`src/rtl/mc_pkg.sv`:
```
// Shared types and encodings for the multi-cycle RV32I controller.
package mc_pkg;

   typedef enum logic [2:0] {
      S_BOOT,
      S_FETCH,
      S_DECODE,
      S_EXEC,
      S_MEM,
      S_WB,
      S_JUMP,
      S_HALT
   } state_t;

   localparam logic [6:0] OP_R      = 7'h33;
   localparam logic [6:0] OP_I      = 7'h13;
   localparam logic [6:0] OP_LOAD   = 7'h03;
   localparam logic [6:0] OP_STORE  = 7'h23;
   localparam logic [6:0] OP_BRANCH = 7'h63;
   localparam logic [6:0] OP_JAL    = 7'h6f;
   localparam logic [6:0] OP_JALR   = 7'h67;
   localparam logic [6:0] OP_HALT   = 7'h7f;

   localparam logic [1:0] PC_SRC_ALU    = 2'b00;
   localparam logic [1:0] PC_SRC_ALUOUT = 2'b01;

   localparam logic [1:0] SRC_A_PC     = 2'b00;
   localparam logic [1:0] SRC_A_OLD_PC = 2'b01;
   localparam logic [1:0] SRC_A_RS1    = 2'b10;

   localparam logic [1:0] SRC_B_RS2  = 2'b00;
   localparam logic [1:0] SRC_B_FOUR = 2'b01;
   localparam logic [1:0] SRC_B_IMM  = 2'b10;

   localparam logic [1:0] ALUOP_ADD    = 2'b00;
   localparam logic [1:0] ALUOP_BRANCH = 2'b01;
   localparam logic [1:0] ALUOP_RTYPE  = 2'b10;
   localparam logic [1:0] ALUOP_ITYPE  = 2'b11;

   localparam logic [1:0] WB_ALUOUT = 2'b00;
   localparam logic [1:0] WB_MDR    = 2'b01;
   localparam logic [1:0] WB_PC     = 2'b10;

   typedef struct packed {
      logic r;
      logic i;
      logic load;
      logic store;
      logic branch;
      logic jal;
      logic jalr;
      logic halt;
   } op_class_t;

endpackage

```
`src/rtl/mc_opcode_class.sv`:
```
// One-hot instruction class decode; illegal is set when no class matches.
module mc_opcode_class
   import mc_pkg::*;
(
   input  logic [6:0] op,
   output op_class_t  cls,
   output logic       illegal
);

   always_comb begin
      cls = '0;
      case (op)
         OP_R:      cls.r      = 1'b1;
         OP_I:      cls.i      = 1'b1;
         OP_LOAD:   cls.load   = 1'b1;
         OP_STORE:  cls.store  = 1'b1;
         OP_BRANCH: cls.branch = 1'b1;
         OP_JAL:    cls.jal    = 1'b1;
         OP_JALR:   cls.jalr   = 1'b1;
         OP_HALT:   cls.halt   = 1'b1;
         default:   cls        = '0;
      endcase
      illegal = ~|cls;
   end

endmodule

```
`src/rtl/multicycle_controller.sv`:
```
// Multi-cycle FETCH/DECODE/EXEC/MEM/WB sequencer for the RV32I datapath.
// Performance counters are built only when MC_PERF_CNT_EN is defined.
//
// state  | meaning
// BOOT   | post-reset, all outputs idle
// FETCH  | instruction read from memory at PC, PC+4 computed
// DECODE | op_q latched, branch/JAL target into ALUOut
// EXEC   | ALU operation for the instruction class
// MEM    | load/store data access at ALUOut
// WB     | register file write from ALUOut or MDR
// JUMP   | link register write and PC load from ALUOut
// HALT   | absorbing stop, left only by reset
module multicycle_controller
   import mc_pkg::*;
#(
   parameter int CNT_W = 32
) (
   input  logic             clk,
   input  logic             rst,
   input  logic [6:0]       opcode,
   input  logic             branch_taken,
   input  logic             mem_ready,
   output logic             mem_req,
   output logic             mem_we,
   output logic             iord,
   output logic             ir_write,
   output logic             pc_write,
   output logic [1:0]       pc_src,
   output logic [1:0]       alu_src_a,
   output logic [1:0]       alu_src_b,
   output logic [1:0]       aluop,
   output logic             reg_write,
   output logic [1:0]       mem_to_reg,
   output logic             halted,
   output logic             illegal,
   output logic [CNT_W-1:0] cycle_cnt,
   output logic [CNT_W-1:0] instret_cnt
);

   state_t     state_q, state_d;
   logic [6:0] op_q, op_d;
   logic [6:0] op_sel;
   op_class_t  cls;
   logic       cls_illegal;

   // op_q is not yet valid in DECODE, so classify the live opcode there.
   assign op_sel = (state_q == S_DECODE) ? opcode : op_q;

   mc_opcode_class u_opcode_class (
      .op      (op_sel),
      .cls     (cls),
      .illegal (cls_illegal)
   );

   always_comb begin
      state_d = state_q;
      op_d    = op_q;
      case (state_q)
         S_BOOT:   state_d = S_FETCH;
         S_FETCH:  if (mem_ready) state_d = S_DECODE;
         S_DECODE: begin
            op_d = opcode;
            if (cls.jal)                      state_d = S_JUMP;
            else if (cls.halt || cls_illegal) state_d = S_HALT;
            else                              state_d = S_EXEC;
         end
         S_EXEC: begin
            if (cls.r || cls.i)             state_d = S_WB;
            else if (cls.load || cls.store) state_d = S_MEM;
            else if (cls.jalr)              state_d = S_JUMP;
            else                            state_d = S_FETCH;
         end
         S_MEM:    if (mem_ready) state_d = cls.load ? S_WB : S_FETCH;
         S_WB:     state_d = S_FETCH;
         S_JUMP:   state_d = S_FETCH;
         S_HALT:   state_d = S_HALT;
         default:  state_d = S_BOOT;
      endcase
   end

   always_ff @(posedge clk or posedge rst) begin
      if (rst) begin
         state_q <= S_BOOT;
         op_q    <= '0;
      end else begin
         state_q <= state_d;
         op_q    <= op_d;
      end
   end

   always_comb begin
      mem_req    = 1'b0;
      mem_we     = 1'b0;
      iord       = 1'b0;
      ir_write   = 1'b0;
      pc_write   = 1'b0;
      pc_src     = PC_SRC_ALU;
      alu_src_a  = SRC_A_PC;
      alu_src_b  = SRC_B_RS2;
      aluop      = ALUOP_ADD;
      reg_write  = 1'b0;
      mem_to_reg = WB_ALUOUT;
      halted     = 1'b0;
      illegal    = 1'b0;
      case (state_q)
         S_FETCH: begin
            mem_req   = 1'b1;
            alu_src_b = SRC_B_FOUR;
            ir_write  = mem_ready;
            pc_write  = mem_ready;
         end
         S_DECODE: begin
            alu_src_a = SRC_A_OLD_PC;
            alu_src_b = SRC_B_IMM;
         end
         S_EXEC: begin
            alu_src_a = SRC_A_RS1;
            if (cls.r) begin
               alu_src_b = SRC_B_RS2;
               aluop     = ALUOP_RTYPE;
            end else if (cls.i) begin
               alu_src_b = SRC_B_IMM;
               aluop     = ALUOP_ITYPE;
            end else if (cls.branch) begin
               alu_src_b = SRC_B_RS2;
               aluop     = ALUOP_BRANCH;
               pc_write  = branch_taken;
               pc_src    = PC_SRC_ALUOUT;
            end else begin
               alu_src_b = SRC_B_IMM;
            end
         end
         S_MEM: begin
            mem_req = 1'b1;
            iord    = 1'b1;
            mem_we  = cls.store;
         end
         S_WB: begin
            reg_write  = 1'b1;
            mem_to_reg = cls.load ? WB_MDR : WB_ALUOUT;
         end
         S_JUMP: begin
            reg_write  = 1'b1;
            mem_to_reg = WB_PC;
            pc_write   = 1'b1;
            pc_src     = PC_SRC_ALUOUT;
         end
         S_HALT: begin
            halted  = 1'b1;
            illegal = cls_illegal;
         end
         default: ;
      endcase
   end

`ifdef MC_PERF_CNT_EN
   localparam logic [CNT_W-1:0] CNT_ONE = CNT_W'(1);

   logic [CNT_W-1:0] cycle_cnt_q, cycle_cnt_d;
   logic [CNT_W-1:0] instret_cnt_q, instret_cnt_d;
   logic             retire;

   // Any return to FETCH from a state other than FETCH/BOOT ends an instruction.
   assign retire = (state_d == S_FETCH) && (state_q != S_FETCH) && (state_q != S_BOOT);

   always_comb begin
      cycle_cnt_d   = cycle_cnt_q;
      instret_cnt_d = instret_cnt_q;
      if (state_q != S_BOOT && state_q != S_HALT) cycle_cnt_d = cycle_cnt_q + CNT_ONE;
      if (retire) instret_cnt_d = instret_cnt_q + CNT_ONE;
   end

   always_ff @(posedge clk or posedge rst) begin
      if (rst) begin
         cycle_cnt_q   <= '0;
         instret_cnt_q <= '0;
      end else begin
         cycle_cnt_q   <= cycle_cnt_d;
         instret_cnt_q <= instret_cnt_d;
      end
   end

   assign cycle_cnt   = cycle_cnt_q;
   assign instret_cnt = instret_cnt_q;
`else
   assign cycle_cnt   = '0;
   assign instret_cnt = '0;
`endif

endmodule

```
`config.mk`:
```
export PLATFORM = ihp-sg13g2
export DESIGN_NAME = multicycle_controller
export DESIGN_NICKNAME = d
export VERILOG_FILES = /design/src/rtl/mc_pkg.sv /design/src/rtl/mc_opcode_class.sv /design/src/rtl/multicycle_controller.sv
export SDC_FILE = /design/constraint.sdc
export NUM_CORES = 1
export LEC_CHECK = 0
export BUFFER_PORTS_ARGS = -buffer_cell sg13g2_buf_2
export CORE_UTILIZATION = 39
export CTS_CLUSTER_SIZE = 8
export DETAILED_ROUTE_END_ITERATION = 12
export PLACE_DENSITY = 0.89
export SYNTH_ARGS = -nofsm -noshare
export SYNTH_HDL_FRONTEND = slang
export SYNTH_SLANG_ARGS = --single-unit
```
`constraint.sdc`:
```
create_clock -name clk -period 1 [get_ports clk]
set_clock_uncertainty 0.05 [all_clocks]
set_input_delay 0.15 -clock clk [delete_from_list [all_inputs] [get_ports clk]]
set_output_delay 0.15 -clock clk [all_outputs]
set_load 0.01 [all_outputs]
```
== Word-level counts from Yosys, hierarchy flattened ==
Index checks and enable logic that the tools add are counted.

* Equal/unequal tests: 17
* Muxes and demuxes: 43
* Reductions and logical operators: 10

{| class="wikitable"
|+ Operators by type and width
! cell !! number
|-
| == test 7 bit, second input constant || 4
|-
| 2-to-1 mux 3 bit || 8
|-
| 2-to-1 mux 1 bit || 22
|-
| case mux 3 bit (6 select lines) || 1
|-
| == test 7 x 6 -> 1 bit, second input constant || 2
|-
| == test 3 bit, second input constant || 4
|-
| 2-to-1 mux 2 bit || 6
|-
| case mux 2 bit (2 select lines) || 2
|-
| OR reduction 8 bit || 1
|-
| == test 7 x 2 -> 1 bit, second input constant || 1
|-
| == test 7 x 5 -> 1 bit, second input constant || 1
|-
| 2-to-1 mux 7 bit || 1
|-
| == test 3 x 2 -> 1 bit, second input constant || 2
|-
| case mux 2 bit (3 select lines) || 1
|-
| != test 2 bit, second input constant || 2
|-
| OR reduction 2 bit || 2
|-
| == test 3 x 1 -> 1 bit, second input constant || 1
|-
| logical NOT 3 bit || 1
|-
| logical OR 1 bit || 3
|-
| case mux 1 bit (3 select lines) || 1
|-
| OR reduction 3 bit || 1
|-
| case mux 1 bit (2 select lines) || 1
|-
| AND reduction 2 bit || 1
|-
| logical NOT 1 bit || 1
|}

* Register bits after elaboration: 10

== Logic depth before layout (Yosys ltp) ==
Gate-level depths: netlist (run 1).

* Depth after elaboration: 10
* Mapped depth: 6
* Mapped depth without buffers: 5

== By module ==
From an unflattened synthesis (run 1), not the netlist that was laid out.

* Cell total of the unflattened synthesis: 164
* Area, all modules: 1854.2 µm²

{| class="wikitable"
|+ By module, submodules not included
! module !! instances !! cells each !! area an instance (µm²)
|-
| multicycle_controller || 1 || 144 || 1674.7
|-
| mc_opcode_class || 1 || 20 || 179.6
|}

== Least setup slack after synthesis (run 1) ==
No wires, ideal clock.

* Kind: register -> output
* From: register state_q[0]
* To: output aluop[0]
* Data arrival time: 0.878 ns
* Data required time: 0.800 ns
* Path slack: -0.078 ns
* Cell stages (with the launch flop): 7
* Buffers on the path: 1
* Cell sequence: dfrbpq_1 > nand2b_2 > nand2b_2 > buf_8 > inv_8 > mux2_2 > o21ai_1

* Longest elaborated chain between the ends: 8
* Elaborated cells on any way between the ends: 13
* Those cells by class: eq/ne (5); mux (8)

{| class="wikitable"
|+ Ends and longest elaborated chain
! item !! line !! source
|-
| from (decl) || multicycle_controller.sv:40 || <nowiki>state_t state_q, state_d;</nowiki>
|-
| from (signal assigned) || multicycle_controller.sv:86 || <nowiki>state_q <= state_d;</nowiki>
|-
| == test 3 x 2 -> 1 bit || multicycle_controller.sv:47 || <nowiki>assign op_sel = (state_q == S_DECODE) ? opcode : op_q;</nowiki>
|-
| 2-to-1 mux 7 bit || - ||
|-
| == test 7 bit || mc_opcode_class.sv:12 || <nowiki>case (op)</nowiki>
|-
| 2-to-1 mux 1 bit || mc_opcode_class.sv:12 ||
|-
| 2-to-1 mux 1 bit || multicycle_controller.sv:124 || <nowiki>end else if (cls.branch) begin</nowiki>
|-
| 2-to-1 mux 2 bit || multicycle_controller.sv:121 || <nowiki>end else if (cls.i) begin</nowiki>
|-
| 2-to-1 mux 2 bit || multicycle_controller.sv:118 || <nowiki>if (cls.r) begin</nowiki>
|-
| 2-to-1 mux 2 bit (*) || multicycle_controller.sv:105 || <nowiki>case (state_q)</nowiki>
|-
| to (decl) || multicycle_controller.sv:31 || <nowiki>output logic [1:0] aluop,</nowiki>
|}

Mark *: on every way between the ends. The rest lies on a longest branch, timed or not.

== Worst setup path in the final report (run 1) ==
* From: register op_q[3]
* To: output aluop[0]

* Longest elaborated chain between the ends: 7
* Elaborated cells on any way between the ends: 11
* Those cells by class: eq/ne (3); mux (8)

{| class="wikitable"
|+ Ends and longest elaborated chain
! item !! line !! source
|-
| from (decl) || multicycle_controller.sv:41 || <nowiki>logic [6:0] op_q, op_d;</nowiki>
|-
| from (signal assigned) || multicycle_controller.sv:87 || <nowiki>op_q <= op_d;</nowiki>
|-
| 2-to-1 mux 7 bit (*) || - ||
|-
| == test 7 bit || mc_opcode_class.sv:12 ||
|-
| 2-to-1 mux 1 bit || mc_opcode_class.sv:12 ||
|-
| 2-to-1 mux 1 bit || multicycle_controller.sv:124 ||
|-
| 2-to-1 mux 2 bit || multicycle_controller.sv:121 ||
|-
| 2-to-1 mux 2 bit (*) || multicycle_controller.sv:118 ||
|-
| 2-to-1 mux 2 bit (*) || multicycle_controller.sv:105 ||
|}

Marks and branches as above.

==> results of run 1 <==
stage by stage:
| step | instance area, sq um | std cells | TNS (ns) | hold slack, ns |
|---|---|---|---|---|
| 2_1_floorplan | 2395 | 226 | -0.1069 | 0.1955 |
| 3_3_place_gp | 2413 | 227 | -0.3061 | 0.3153 |
| 3_5_place_dp | 2413 | 227 | -0.6786 | 0.3214 |
| 4_1_cts | 2678 | 244 | -3.099 | 0.1481 |
| 5_1_grt | 2872 | 251 | -4.289 | 0.1460 |
| 6_report | 2872 | 251 | -3.226 | 0.1550 |
critical path: cells and delay by family, from the launching register on:
kind / cells / cell delay (ns)
buffers and inverters: 2 / 0.21
flip-flops: 1 / 0.19
AO/OA/AOI/OAI: 1 / 0.09
AND/OR/NAND/NOR: 3 / 0.50
synth_stat cells, drive strengths merged:
| master | count | area (sq um) |
|---|---|---|
| buf | 68 | 533.4 |
| nor3 | 4 | 36.29 |
| or3 | 1 | 12.70 |
| nor4 | 3 | 43.55 |
| nand2b | 6 | 65.32 |
| nand4 | 2 | 21.77 |
| a22oi | 1 | 10.85 |
| a21o | 3 | 38.10 |
| a221oi | 3 | 43.55 |
| and4 | 4 | 58.06 |
| and3 | 2 | 25.40 |
| and2 | 4 | 36.29 |
| nor2b | 5 | 45.36 |
| dfrbpq | 10 | 489.9 |
| tielo | 1 | 7.258 |
| nand3b | 2 | 25.40 |
| nand2 | 7 | 50.80 |
| o21ai | 7 | 63.50 |
| nor2 | 8 | 58.06 |
| mux2 | 8 | 157.9 |
| inv | 8 | 56.25 |
| or2 | 2 | 18.14 |
| nand3 | 1 | 9.072 |
| a21oi | 2 | 18.14 |
cell type report:
type | instances | area [sq um]
Fill cell | 252 | 1863
Multi-Input combinational cell | 75 | 916.3
Timing Repair Buffer | 89 | 874.5
Sequential cell | 10 | 497.1
Tie cell | 65 | 471.7
Inverter | 8 | 61.69
Clock buffer | 4 | 50.80
path summary, 6_finish.rpt:
kind | from | to | slack (ns) | cells past startpoint
setup reg to reg | op_q[3] | state_q[2] | -0.12 | 9
min in group asynchronous | rst | op_q[4] | 0.31 | 2
setup / recovery | op_q[3] | aluop[0] | -0.35 | 6
hold / removal | opcode[5] | op_q[5] | 0.15 | 2
max in group asynchronous | rst | op_q[0] | 0.44 | 3
hold reg to reg | op_q[5] | op_q[5] | 0.36 | 1
repair_timing:
action,CTS,global route
setup endpoints to repair,26,27
resized for setup,20,29
setup buffers,14,14
pin swaps,10,13
layer usage:
metal,track usage (%),vias up,wire (um)
Metal2,20.58,557,3579
Metal3,10.08,71,2420
Metal5,0,-,0
Metal4,0.1778,0,418
Metal1,-,593,-
placed cells by master (no fill, tap or decap):
cell type	n
nor4_2	3
a21oi_1	1
a21oi_2	1
nand2_1	5
nand2_2	2
or3_1	1
dfrbpq_2	4
a221oi_1	3
or2_1	2
nor2b_1	2
dfrbpq_1	6
buf_16	1
and2_1	4
buf_2	34
tielo	65
buf_1	46
inv_1	4
nor3_2	1
and3_1	2
mux2_1	1
mux2_2	7
nand3_1	1
inv_2	3
o21ai_1	7
nand2b_1	2
nand3b_1	2
a21o_1	3
a22oi_1	1
nor3_1	3
buf_4	5
nor2b_2	3
buf_8	7
and4_1	4
nor2_2	4
nand2b_2	4
inv_8	1
nand4_1	2
nor2_1	4
state kept, by name, indices dropped and copies added, names as in the netlist:
| name | flops |
|---|---|
| state_q | 3 |
| op_q | 7 |
cell families (layout without fill, tap and decap cells):
kind of cell           count (synthesis)  after routing  share of synthesized area [%]
buffers and inverters                 76            101                          30.63
AOI/OAI and AO/OA                     16             16                          9.046
other                                  1             65                         0.3770
and+or+nand+nor                       51             51                          26.30
muxes                                  8              8                          8.200
DFF                                   10             10                          25.45
where the power goes:
part,internal (mW),total [mW],switching (mW)
sequential,0.522,0.529,0.00745
clock,0.121,0.214,0.0929
combinational,0.0412,0.141,0.0996
total,0.685,0.885,0.200
==> results.json, run 1 <==
{
  "dieArea_sq_um": 11080,
  "chipHeight_um": 105.3,
  "grt.total_usage_pct": 7.359,
  "tightest_slew_ns": 0.2179,
  "setup_viol": 19,
  "cts_hold_buf": 0,
  "synth.cell_area_sq_um": 1925,
  "ir_worst_vdd_mv": 4.337,
  "num_tap_cells": 0,
  "startpoint_type": "flip-flop",
  "drv_fanout": 0,
  "setup_ws_ns": -0.3545,
  "numPortBuffers": 27,
  "cts_tree": "built",
  "clk_pin_slew_ns": 0.04,
  "pre_cts_ws_ns": -0.1000,
  "first_iter_violations": 144,
  "violations": "setup timing",
  "clk_path_buf_depth": 2,
  "cts_sinks": 10,
  "drive_gt1_share_pct": 31.87,
  "grt_first_pass_wirelength_mm": 8.668,
  "hold_class": "in -> reg",
  "rsz0062_at_grt": "yes",
  "start_util_pct": 40.65,
  "ys_warn_count": 1,
  "period_minus_slack_ns": 1.355,
  "fmax_mhz": 738.3,
  "worst-setup-path-type": "reg -> out",
  "post-route-period-util_pct": 135.5,
  "drc": 0,
  "hold_viol_final": 0,
  "rows": 18,
  "grt_start_max_net_pins": 9,
  "cp_max_fo": 3,
  "grt_antenna_before_repair": 0,
  "final_max_slew_viol_count": 0,
  "insertion_delay_ns": 0.17,
  "nNetsFinal": 263,
  "cts_max_level": 1,
  "cp-end-kind": "output pin",
  "cts_root_buffer": "buf_4",
  "cap_violations": 0,
  "gp_congestion": 0.5583,
  "crit_path_cell_trace": "nand3b_1 -> buf_4 -> nor4_2 -> nand4_1 -> o21ai_1 -> buf_2",
  "status": "finished with violations",
  "antenna_cells": 0,
  "ys_seq_area_share_pct": 25.45,
  "postLayoutCoreUtil_pct": 60.65,
  "grt_pass1_vias": 1203,
  "crit_path_top_delay_cell": "nand4_1",
  "syn_inst": 162,
  "cellPowerDensity_nw_per_um2": 308.0,
  "dp_hpwl_mm": 4.691,
  "ant_nets": 0,
  "syn2layout_area_growth_pct": 49.20,
  "finalPower_mw": 0.8846,
  "num_vias": 1221,
  "relSlewSlack_pct": 91.31,
  "routed_wl_mm": 6.417,
  "synth_seq_cells": 10,
  "dr.pass1.iters": 4,
  "cts_buffers": 3,
  "worstPathArrival_ns": 1.15,
  "synth.distinct_cells": 30,
  "worstPathRequired_ns": 0.80,
  "viasPerCell": 4.865,
  "die_x_um": 105.3,
  "gr-total-overflow": 0,
  "max_stage_delay_ns": 0.21,
  "syn_avg_cell_area_sq_um": 11.88,
  "p_leak_nw": 135.9,
  "wl_per_cell_um": 25.57,
  "core-area_sq_um": 4736,
  "ioPinCount": 93
}
No activity file was read; power rests on OpenSTA's default activity.
==> inputs of run 2 (changes only) <==
CELL_PAD_IN_SITES_DETAIL_PLACEMENT = 1   (was default)
CELL_PAD_IN_SITES_GLOBAL_PLACEMENT = 2   (was default)
CORE_UTILIZATION = 20   (was 39)
==> run 2 against run 1 <==
The flow still finishes with violations (setup timing). First-iteration DRC count fell by 51%. Sequential power about the same. Maximum frequency down 1.3%.
==> results.json, run 2 (same netlist as run 1, synthesis figures left out) <==
{
  "status": "finished with violations",
  "violations": "setup timing",
  "insertion_delay_ns": 0.17,
  "rsz0062_at_grt": "yes",
  "setup_viol": 19,
  "grt_first_pass_wirelength_mm": 9.093,
  "numPortBuffers": 27,
  "first_iter_violations": 70,
  "mostFrequentLayoutCells": "tielo, buf_1, buf_2, buf_8",
  "hold_viol_final": 0,
  "drive_gt1_share_pct": 34.13,
  "cp_max_fo": 3,
  "clk_path_buf_depth": 2,
  "tightest_slew_ns": 0.2387,
  "worst-setup-path-type": "reg -> out",
  "dp_hpwl_mm": 5.318,
  "start_util_pct": 20.91,
  "final_max_slew_viol_count": 0,
  "die_x_um": 133.1,
  "reg_top3": "op_q (7), state_q (3)",
  "pre_cts_ws_ns": -0.1984,
  "drc": 0,
  "gp_congestion": 0.5364,
  "ir_worst_vdd_mv": 1.884,
  "crit_path_top_delay_cell": "nor4_2",
  "core-area_sq_um": 9208,
  "grt_start_max_net_pins": 8,
  "cap_violations": 0,
  "cts_root_buffer": "buf_4",
  "startpoint_type": "flip-flop",
  "grt_pass1_vias": 1194,
  "drv_fanout": 0,
  "timing.rr.start": "op_q[3]",
  "num_tap_cells": 0,
  "gr-total-overflow": 0,
  "ant_nets": 0,
  "dieArea_sq_um": 17720,
  "startpoint": "op_q[3]",
  "crit_path_cell_trace": "nand3b_1 -> buf_4 -> nor4_2 -> nand4_1 -> o21ai_1 -> buf_2",
  "worstPathRequired_ns": 0.80,
  "clk_pin_slew_ns": 0.05,
  "period_minus_slack_ns": 1.373,
  "hold_class": "in -> async",
  "relSlewSlack_pct": 90.48,
  "nNetsFinal": 264,
  "viasPerCell": 4.635,
  "chipHeight_um": 133.1,
  "instances_no_fill": 252,
  "wl_per_cell_um": 26.77,
  "dr.pass1.iters": 4,
  "cp-end-kind": "output pin",
  "final_common_cell": "tielo",
  "setup_ws_ns": -0.3727,
  "rows": 25,
  "finalPower_mw": 0.8980,
  "antenna_cells": 0,
  "cellPowerDensity_nw_per_um2": 304.7,
  "grt.total_usage_pct": 4.676,
  "post-place-cells": 235,
  "post-route-period-util_pct": 137.3,
  "num_vias": 1168,
  "syn2layout_area_growth_pct": 53.06,
  "routed_wl_mm": 6.746,
  "largest_reg_flops": 7,
  "p_leak_nw": 379.0,
  "largest-register": "op_q",
  "cts_buffers": 3,
  "cts_max_level": 1,
  "max_stage_delay_ns": 0.22,
  "cts_tree": "built",
  "ff2ff_path_depth": 9,
  "stdcell_area_sq_um": 2947,
  "worstPathArrival_ns": 1.17,
  "ioPinCount": 93,
  "fmax_mhz": 728.5,
  "placed_cell_area_sq_um": 2482,
  "cts_sinks": 10,
  "grt_antenna_before_repair": 0
}
-- run 2: worst max-delay path: cells and delay by family, from the launching register on --
kind / cells / cell delay [ns]
AO/OA/AOI/OAI: 1 / 0.08
AND/OR/NAND/NOR: 3 / 0.53
buffers and inverters: 2 / 0.22
flip-flops: 1 / 0.18
-- run 2: worst paths after layout --
check / to / slack [ns]
max in group asynchronous: op_q[3] / 0.51
max: aluop[0] / -0.37
min: op_q[5] / 0.19
max reg2reg: state_q[0] / -0.18
min reg2reg: op_q[4] / 0.36
min in group clk: op_q[5] / 0.20
-- run 2: power breakdown --
group | internal, mW | switching [mW]
combinational | 0.0457 | 0.103
sequential | 0.523 | 0.00637
clock | 0.122 | 0.0987
total | 0.690 | 0.208
-- run 2: metal layers --
layer / wire [um] / GRT usage [%]
Metal4: 225 / 0.2923
Metal2: 4034 / 12.94
Metal3: 2485 / 6.337
Metal5: 0 / 0
-- run 2: through the flow --
stage / utilization (%) / setup TNS, ns / hold slack, ns
after CTS: 30.21 / -3.346 / 0.1852
after detailed placement: 26.96 / -1.369 / 0.3131
final: 32.00 / -3.674 / 0.1903
after global routing: 32.00 / -5.089 / 0.1852
after floorplan: - / -0.1069 / 0.1955
after global placement: 26.96 / -1.168 / 0.3029
-- run 2: repair_timing --
action / 4_1_cts / 5_1_grt
resized for setup: 30 / 25
setup buffers: 8 / 10
hold buffers: 0 / 0
pin swaps: 9 / 15
setup endpoints to repair: 26 / 20
-- run 2: area by class of cell --
type                            instances  area (sq um)
Inverter                                8         61.69
Timing Repair Buffer                   90         958.0
Multi-Input combinational cell         75         905.4
Fill cell                             727          6261
Clock buffer                            4         50.80
Sequential cell                        10         499.0
Tie cell                               65         471.7
==> inputs of run 3 (changes only) <==
SETUP_SLACK_MARGIN = 0.05   (was default)
==> run 3 against run 2 <==
The run still ends with setup timing unresolved. Sequential power about the same. Die area did not move. Power decreased by 2.0%. Clock-buffer cell count unchanged. Critical path depth rose by 1. Cell count up 4.4%. Core utilization grew 0.83 points. Combinational power decreased by 3%. Worst setup slack improved by 0.085 ns. Flip-flop and latch count stayed put. Via count shrank 6.5%.
==> results.json, run 3 (same netlist as run 1, synthesis figures left out) <==
{
  "status": "finished with violations",
  "violations": "setup timing",
  "hold_class": "in -> reg",
  "cts_sinks": 10,
  "num_tap_cells": 0,
  "chipHeight_um": 133.1,
  "setup_viol": 26,
  "grt_first_pass_wirelength_mm": 9.122,
  "worst-setup-path-type": "reg -> out",
  "clk_pin_slew_ns": 0.04,
  "cpLargestDelayFamily": "simple AND/OR/NAND/NOR gates",
  "cts_max_level": 1,
  "cap_violations": 0,
  "crit_path_cell_trace": "nand2b_2 -> nand2b_2 -> inv_8 -> mux2_2 -> buf_1 -> nor2_2 -> buf_2",
  "placed_cell_area_sq_um": 2537,
  "grt_pass1_vias": 1194,
  "reg_top3": "op_q (7), state_q (3)",
  "grt_start_max_net_pins": 9,
  "period_minus_slack_ns": 1.288,
  "largest_reg_flops": 7,
  "startpoint_type": "flip-flop",
  "crit_path_top_delay_cell": "nand2b_2",
  "dieArea_sq_um": 17720,
  "cts_tree": "built",
  "rsz0062_at_grt": "yes",
  "dr.pass1.iters": 4,
  "pre_cts_ws_ns": -0.1548,
  "rows": 25,
  "worst-path-buf-inv": 3,
  "cp_max_fo": 3,
  "first_iter_violations": 49,
  "cts_buffers": 3,
  "die_x_um": 133.1,
  "syn2layout_area_growth_pct": 57.02,
  "routed_wl_mm": 6.318,
  "viasPerCell": 4.152,
  "finalPower_mw": 0.8796,
  "final_max_slew_viol_count": 0,
  "clk_path_buf_depth": 2,
  "fillers": 735,
  "stdcell_area_sq_um": 3023,
  "antenna_cells": 0,
  "grt_antenna_before_repair": 0,
  "whs_ns": 0.2062,
  "ioPinCount": 93,
  "drive_gt1_share_pct": 30.04,
  "grt.total_usage_pct": 4.711,
  "largest-register": "op_q",
  "drv_fanout": 0,
  "worstPathRequired_ns": 0.80,
  "final_common_cell": "tielo",
  "drc": 0,
  "num_vias": 1092,
  "max_stage_delay_ns": 0.19,
  "worstPathArrival_ns": 1.09,
  "gr-total-overflow": 0,
  "cts_root_buffer": "buf_4",
  "p_leak_nw": 372.0,
  "mostFrequentLayoutCells": "tielo, buf_1, buf_2, buf_8",
  "gp_congestion": 0.5361,
  "post-route-period-util_pct": 128.8,
  "cellPowerDensity_nw_per_um2": 291.0,
  "insertion_delay_ns": 0.17,
  "setup_ws_ns": -0.2876,
  "dp_hpwl_mm": 5.152,
  "numPortBuffers": 27,
  "core-area_sq_um": 9208,
  "ant_nets": 0,
  "relSlewSlack_pct": 93.36,
  "tightest_slew_ns": 0.1665,
  "fmax_mhz": 776.6,
  "start_util_pct": 20.91,
  "cpMostUsedCell": "nand2b_2",
  "hold_viol_final": 0,
  "wl_per_cell_um": 24.02,
  "ir_worst_vdd_mv": 2.573,
  "nNetsFinal": 275,
  "cp-end-kind": "output pin"
}
## run 3: metrics by stage
step | TNS (ns) | instances | utilization, %
finish | -3.776 | 263 | 32.83
global route | -5.397 | 263 | 32.83
CTS | -3.203 | 260 | 31.57
detailed placement | -1.318 | 242 | 27.55
global placement | -0.8381 | 242 | 27.55
floorplan | -0.1069 | 226 | -
## run 3: timing repair
| item | in CTS | in global routing |
|---|---|---|
| hold buffers | 0 | 0 |
| endpoints found under the setup margin | 26 | 27 |
| pin swaps | 11 | 9 |
| resized for setup | 30 | 14 |
| setup buffers | 15 | 6 |
## run 3: routing by layer
layer	vias up	routed length, um	GRT usage (%)
Metal5	-	0	0
Metal4	0	21	0
Metal3	6	2561	6.779
Metal2	468	3736	12.81
Metal1	618	-	-
## run 3: final timing paths
path	end	slack, ns	cells after the start	from
setup / recovery	aluop[1]	-0.29	7	state_q[0]
min in group asynchronous	state_q[1]	0.22	2	rst
hold reg to reg	op_q[4]	0.37	3	op_q[4]
setup reg to reg	state_q[2]	-0.11	8	op_q[3]
max in group asynchronous	op_q[4]	0.52	3	rst
hold / removal	op_q[5]	0.21	3	opcode[5]
## run 3: worst min-delay path: cells and delay by family
family,cells,cell delay [ns]
buf+inv,2,0.12
mux,1,0.10
## run 3: layout make-up
cell class / instances / area [sq um] / share of cell area, %
timing repair buffer: 101 / 1038 / 34.33
multi-input combinational: 75 / 909.0 / 30.07
sequential: 10 / 495.3 / 16.39
tie: 65 / 471.7 / 15.61
inverter: 8 / 58.06 / 1.921
clock buffer: 4 / 50.80 / 1.681
## run 3: where the power goes
group	total (mW)	switching, mW	internal [mW]
Sequential	0.527	0.00541	0.522
Combinational	0.144	0.0984	0.0456
Clock	0.208	0.0866	0.121
